## src/rtl/uart_rx.sv

```systemverilog
// uart_rx: 8N1 serial receiver oversampled by a baud_tick_16x strobe.
//
// Ports:
//   clk            system clock, all logic on posedge
//   rst_n          asynchronous active-low reset
//   baud_tick_16x  one-clk strobe, OVERSAMPLE pulses per bit period
//   rx             asynchronous serial line, idle high
//   data           last good byte, held until the next good byte
//   data_valid     one-clk pulse when data has just been updated
//   frame_err      one-clk pulse when a stop bit was sampled low
//   busy           high whenever the receiver is not idle
module uart_rx #(
  parameter int unsigned DATA_BITS  = 8,
  parameter int unsigned OVERSAMPLE = 16
) (
  input  logic                 clk,
  input  logic                 rst_n,
  input  logic                 baud_tick_16x,
  input  logic                 rx,
  output logic [DATA_BITS-1:0] data,
  output logic                 data_valid,
  output logic                 frame_err,
  output logic                 busy
);

  localparam int unsigned TickW = $clog2(OVERSAMPLE);
  localparam int unsigned BitW  = $clog2(DATA_BITS + 1);

  localparam logic [TickW-1:0] MidStart = TickW'(OVERSAMPLE / 2 - 1);
  localparam logic [TickW-1:0] LastTick = TickW'(OVERSAMPLE - 1);
  localparam logic [BitW-1:0]  LastBit  = BitW'(DATA_BITS - 1);

  typedef enum logic [2:0] {
    StIdle,
    StStart,
    StData,
    StStop,
    StBreak
  } state_e;

  state_e                 state_q, state_d;
  logic [TickW-1:0]       tick_cnt_q, tick_cnt_d;
  logic [BitW-1:0]        bit_cnt_q, bit_cnt_d;
  logic [DATA_BITS-1:0]   shreg_q, shreg_d;
  logic [DATA_BITS-1:0]   data_q, data_d;
  logic                   data_valid_q, data_valid_d;
  logic                   frame_err_q, frame_err_d;
  logic                   rx_meta_q, rx_s;

  // Two-flop synchroniser; resets to the idle line level so no false start.
  always_ff @(posedge clk or negedge rst_n) begin
    if (!rst_n) begin
      rx_meta_q <= 1'b1;
      rx_s      <= 1'b1;
    end else begin
      rx_meta_q <= rx;
      rx_s      <= rx_meta_q;
    end
  end

  always_ff @(posedge clk or negedge rst_n) begin
    if (!rst_n) begin
      state_q      <= StIdle;
      tick_cnt_q   <= '0;
      bit_cnt_q    <= '0;
      shreg_q      <= '0;
      data_q       <= '0;
      data_valid_q <= 1'b0;
      frame_err_q  <= 1'b0;
    end else begin
      state_q      <= state_d;
      tick_cnt_q   <= tick_cnt_d;
      bit_cnt_q    <= bit_cnt_d;
      shreg_q      <= shreg_d;
      data_q       <= data_d;
      data_valid_q <= data_valid_d;
      frame_err_q  <= frame_err_d;
    end
  end

  always_comb begin
    state_d      = state_q;
    tick_cnt_d   = tick_cnt_q;
    bit_cnt_d    = bit_cnt_q;
    shreg_d      = shreg_q;
    data_d       = data_q;
    // Strobes default low so they last exactly one clock.
    data_valid_d = 1'b0;
    frame_err_d  = 1'b0;

    if (baud_tick_16x) begin
      unique case (state_q)
        StIdle: begin
          if (!rx_s) begin
            state_d    = StStart;
            tick_cnt_d = '0;
          end
        end
        StStart: begin
          if (tick_cnt_q == MidStart) begin
            tick_cnt_d = '0;
            if (!rx_s) begin
              state_d   = StData;
              bit_cnt_d = '0;
            end else begin
              // Start bit did not survive to mid-bit: treat as a glitch.
              state_d = StIdle;
            end
          end else begin
            tick_cnt_d = tick_cnt_q + TickW'(1);
          end
        end
        StData: begin
          if (tick_cnt_q == LastTick) begin
            shreg_d    = {rx_s, shreg_q[DATA_BITS-1:1]};
            tick_cnt_d = '0;
            bit_cnt_d  = bit_cnt_q + BitW'(1);
            if (bit_cnt_q == LastBit) begin
              state_d = StStop;
            end
          end else begin
            tick_cnt_d = tick_cnt_q + TickW'(1);
          end
        end
        StStop: begin
          if (tick_cnt_q == LastTick) begin
            tick_cnt_d = '0;
            if (rx_s) begin
              data_d       = shreg_q;
              data_valid_d = 1'b1;
              state_d      = StIdle;
            end else begin
              frame_err_d = 1'b1;
              state_d     = StBreak;
            end
          end else begin
            tick_cnt_d = tick_cnt_q + TickW'(1);
          end
        end
        StBreak: begin
          // Wait for the line to return high so a held-low line reports once.
          if (rx_s) begin
            state_d = StIdle;
          end
        end
        default: begin
          state_d = StIdle;
        end
      endcase
    end
  end

  assign data       = data_q;
  assign data_valid = data_valid_q;
  assign frame_err  = frame_err_q;
  assign busy       = (state_q != StIdle);

endmodule

```

## config.mk

```make
export PLATFORM = asap7
export DESIGN_NAME = uart_rx
export DESIGN_NICKNAME = d
export VERILOG_FILES = /design/src/rtl/uart_rx.sv
export SDC_FILE = /design/constraint.sdc
export NUM_CORES = 1
export LEC_CHECK = 0
export BUFFER_PORTS_ARGS = -buffer_cell BUFx2_ASAP7_75t_R
export CAP_MARGIN = 10
export CORE_MARGIN = 2
export CORE_UTILIZATION = 63
export CORNER = TC
export DETAILED_ROUTE_END_ITERATION = 8
export GPL_TIMING_DRIVEN = 0
export PLACE_DENSITY = 0.9
export SETUP_SLACK_MARGIN = 50.0
export SYNTH_ARGS = -nofsm -noshare
export SYNTH_HDL_FRONTEND = slang
export SYNTH_SLANG_ARGS = --single-unit
```

## constraint.sdc

```tcl
# times in ps, capacitances in fF
create_clock -name clk -period 700 [get_ports clk]
set_input_delay 70 -clock clk [delete_from_list [all_inputs] [get_ports clk]]
set_output_delay 70 -clock clk [all_outputs]
set_load 1 [all_outputs]
```

### After elaboration in Yosys (flattened, before gate mapping)

Cells that the tools add are included.

* logic and storage cells: 59
* output and inout bits: 11
* input bits: 4
* register bits after elaboration: 31

* mux-type cells: 24
* reductions and logical operators: 10
* equality and inequality tests: 14
* add/subtract/negate cells: 2

Operators by type and width (count)
* two-way mux 3 bit: 7
* two-way mux 4 bit: 5
* case mux 3 bit (5 select lines): 1
* != test 2 bit, second input constant: 7
* case mux 4 bit (3 select lines): 1
* adder 4 x 1 -> 4 bit, second input constant: 2
* equality test 4 x 3 -> 1 bit, second input constant: 2
* two-way mux 1 bit: 8
* case mux 4 bit (2 select lines): 1
* AND reduction 7 bit: 1
* equality test 3 x 2 -> 1 bit, second input constant: 2
* AND reduction 3 bit: 2
* nonzero test 3 bit: 2
* AND reduction 5 bit: 1
* equality test 4 bit, second input constant: 1
* AND reduction 4 bit: 1
* equality test 3 x 1 -> 1 bit, second input constant: 1
* equality test 3 bit, second input constant: 1
* logical NOT 3 bit: 1
* two-way mux 2 bit: 1
* nonzero test 2 bit: 1
* OR reduction 2 bit: 1

### Logic depth before layout (Yosys ltp)

* depth after elaboration: 4
* gate-level depth with buffers: 6
* gate-level depth less buffers: 5

### Worst setup path after synthesis

Ideal clock, no wire load.

* path kind: register to register
* from: register tick_cnt_q[0]
* to: register shreg_q[7]
* data required time: 681.1 ps
* library setup time: 18.9 ps
* setup slack: 429.0 ps
* cell stages (with the launch flop): 7
* data arrival time: 252.1 ps
* path through: DFFASRHQNx1 OR3x1 OR3x2 OR2x6 BUFx6f NAND2x1 OA21x2

* longest elaborated chain between the ends: 2

RTL lines
* start: declaration: RTL line 42 `logic [TickW-1:0] tick_cnt_q, tick_cnt_d;`
* start signal: assignment: RTL line 72 `tick_cnt_q <= tick_cnt_d;`
* equality test 4 bit: RTL line 114 `if (tick_cnt_q == LastTick) begin`
* AND reduction 3 bit (no source line)
* end signal: assignment: RTL line 74 `shreg_q <= shreg_d;`
* end: declaration: RTL line 44 `logic [DATA_BITS-1:0] shreg_q, shreg_d;`

Every way passes these cells.
A chain may end at the register's enable or synchronous reset.

### Worst setup path after layout

* from: register state_q[0]
* to: output port busy

* longest elaborated chain between the ends: 1

RTL lines
* start: declaration: RTL line 41 `state_e state_q, state_d;`
* start signal: assignment: RTL line 63 `state_q <= StIdle;`
* start signal: assignment: RTL line 71 `state_q <= state_d;`
* nonzero test 3 bit: RTL line 156 `assign busy = (state_q != StIdle);`
* end: declaration: RTL line 23 `output logic busy`

Every way passes these cells.

==> reports/metrics.cfg <==
[routing]
dr.first_iter.drc_count=54
drt_first_pass_iters=2
post-route-drc-count=0
drtAntennaViolNets=0
vias_per_cell=6.045
wl_um=351
wl_per_cell_um=1.433
via_count=1481

[yosys]
async_flop_share_pct=100.0
synth_area_sq_um=22.82
synth_area_leaders=DFFASRHQNx1 (52%), OA21x2 (6.3%), NAND2x1 (5.8%), AO21x1 (5.0%), INVx1 (4.4%)
synth.top_cell.area_share_pct=51.50
syn_area_per_cell_sq_um=0.1501
synth_most_common_cell=DFFASRHQNx1
ys_types=25
yosys.area.top_type=DFFASRHQNx1
synth_top_flop_cell=DFFASRHQNx1
netlist_instances=152
ys_seq_area_share_pct=51.50
synth-seq-cells=31
synthTopCellsByCount=DFFASRHQNx1 (31), INVx1 (23), NAND2x1 (15)
yosysWarnings=1

[floorplanning]
start_util_pct=67.75
io_pins=15
fp.coreArea_sq_um=33.68
chipWidth_um=10.02
rows=21
fp.dieH_um=10.02
dieArea_sq_um=100.4

[worst_setup_path]
rrSetupSlack_ps=410
critPathRequiredTime_ps=630
timing.rr.start=tick_cnt_q[0]$_DFFE_PN0P_
timing.critical_path.slowest_cell_delay_ps=84
worstPathArrival_ps=237
cp-end-kind=output pin
worstSetupPathType=register to output pin
rr_endpoint=bit_cnt_q[0]$_DFFE_PN0P_
r2r_cells=6
worstPathMaxFanout=8
startpoint_type=register
path_cells=AND2x2, NAND2x1, BUFx2
slowest_stage=DFFASRHQNx1

[clock_tree]
path_clk_slew_ps=28
cts_tree=built
hold_buffers=0
cts_root_buffer=BUFx2
cts_setup_buffers=0
clk_latency_ps=49
postCtsResizedCells=0
clock_path_buffers=2
htree_levels=2
cts_buffers=5
cts_sinks=31

[pwr]
fin_total_pwr_w=0.0001571
p_per_area_mw_per_mm2=5791
peakVddDrop_uv=2140
leakagePower_nw=18.56

[finish]
antenna_cells=0
drive_gt1_share_pct=27.09
nNetsFinal=207
area_growth_pct=18.85
fin_area_sq_um=27.12
final_core_utilization_pct=80.52
fillCellCount=153

[sta]
rsz0062_at_grt=no
hold_violations=0
maxClockFrequency_mhz=3254
clock_skew_ps=4.305
min_period_over_period_pct=43.91
slew_viol_final=0
tns_ps=0
min_period_ps=307.3
max_slew_margin_pct=57.33
tightest_slew_ps=136.5
setup_viol=0

[outcome]
status=finished clean

[min_path]
holdPathEnd=rx_meta_q$_DFF_PN1_
holdPathStages=1
min_from=rx
min_path_type=input port to register

[job]
maxCapViolCount=0

[placed_design]
placed_area_sq_um=26.38
place.gp.congestion=0.5004
port_buffers=14
hpwl_um=272.2

[global_route]
grt_pass1_wl_um=619
grt_usage_pct=4.588
grt-ovfl-total=0
grt_pass1_vias=1401
grt_max_degree=32

state kept, by name, summed over array words and instances (netlist names):
signal / count
bit_cnt_q: 4
shreg_q: 8
state_q: 3
rx_s: 1
data: 8
rx_meta_q: 1
tick_cnt_q: 4
frame_err: 1
data_valid: 1
metal layers:
metal	GRT usage, %	vias up	wire length [um]
M1	-	575	-
M2	10.22	814	136
M3	9.032	82	175
M4	1.700	10	29
M5	1.458	0	9
M6	0	0	0
M7	0	-	0
metrics by stage:
| step | hold WS [ps] | std cells | worst slack [ps] |
|---|---|---|---|
| after global routing | 12.07 | 245 | 381.8 |
| after global placement | 47.17 | 238 | 418.8 |
| final | 16.78 | 245 | 392.7 |
| after CTS | 15.60 | 245 | 392.2 |
| after detailed placement | 48.49 | 238 | 417.1 |
| after floorplan | 43.33 | 182 | 429.0 |
worst max-delay path by stage:
stage / from / slack, ps / depth (start not counted) / endpoint
floorplan: tick_cnt_q[0]$_DFFE_PN0P_ / 429 / 6 / shreg_q[7]$_DFFE_PN0P_
global placement: tick_cnt_q[0]$_DFFE_PN0P_ / 419 / 6 / shreg_q[7]$_DFFE_PN0P_
detailed placement: tick_cnt_q[0]$_DFFE_PN0P_ / 417 / 6 / shreg_q[7]$_DFFE_PN0P_
CTS: state_q[0]$_DFFE_PN0P_ / 392 / 3 / busy
global route: state_q[0]$_DFFE_PN0P_ / 382 / 3 / busy
finish: state_q[0]$_DFFE_PN0P_ / 393 / 3 / busy
logic make-up (layout without fill, tap and decap cells):
group                  count (synthesis)  after routing  synth area share, %
AND/OR/NAND/NOR                       51             51                22.68
AO/OA/AOI/OAI                         42             42                18.91
flip-flops                            31             31                51.50
buffers and inverters                 26             47                6.006
other                                  1             31               0.1917
XOR/XNOR                               1              1               0.7029
worst max-delay path, delay by kind of cell, from the launching register on:
family        cells  cell delay, ps
buf+inv           1              31
simple gates      2              72
flops             1              84
layout by cell type, fill, tap and decap left out, drive strengths merged, types with 2 or more instances in the layout:
master     count
AO21          13
AOI21          8
OA21          14
BUF           24
AND2          11
OR3            8
NOR3           4
INV           23
AND5           2
TIEHI         31
AND4           2
OR4            5
DFFASRHQN     31
OAI21          5
NAND2         15
OR2            2
cell type report:
type	instances	area (sq um)	share of cell area [%]
multi-input cells	94	9.652	35.59
well taps	42	1.225	4.516
plain buffers	3	0.3645	1.344
inverters	23	1.006	3.710
flip-flops and latches	31	11.75	43.33
repair buffers	14	1.021	3.763
tie cells	31	1.356	5.000
clock buffers	7	0.7436	2.742
report_power, final:
part,internal (W),leakage [nW],switching (W)
combinational,0.0000262,12.0,0.0000303
sequential,0.0000548,5.66,0.0000113
clock,0.0000180,0.887,0.0000164
(Power assumes the default switching activity.)
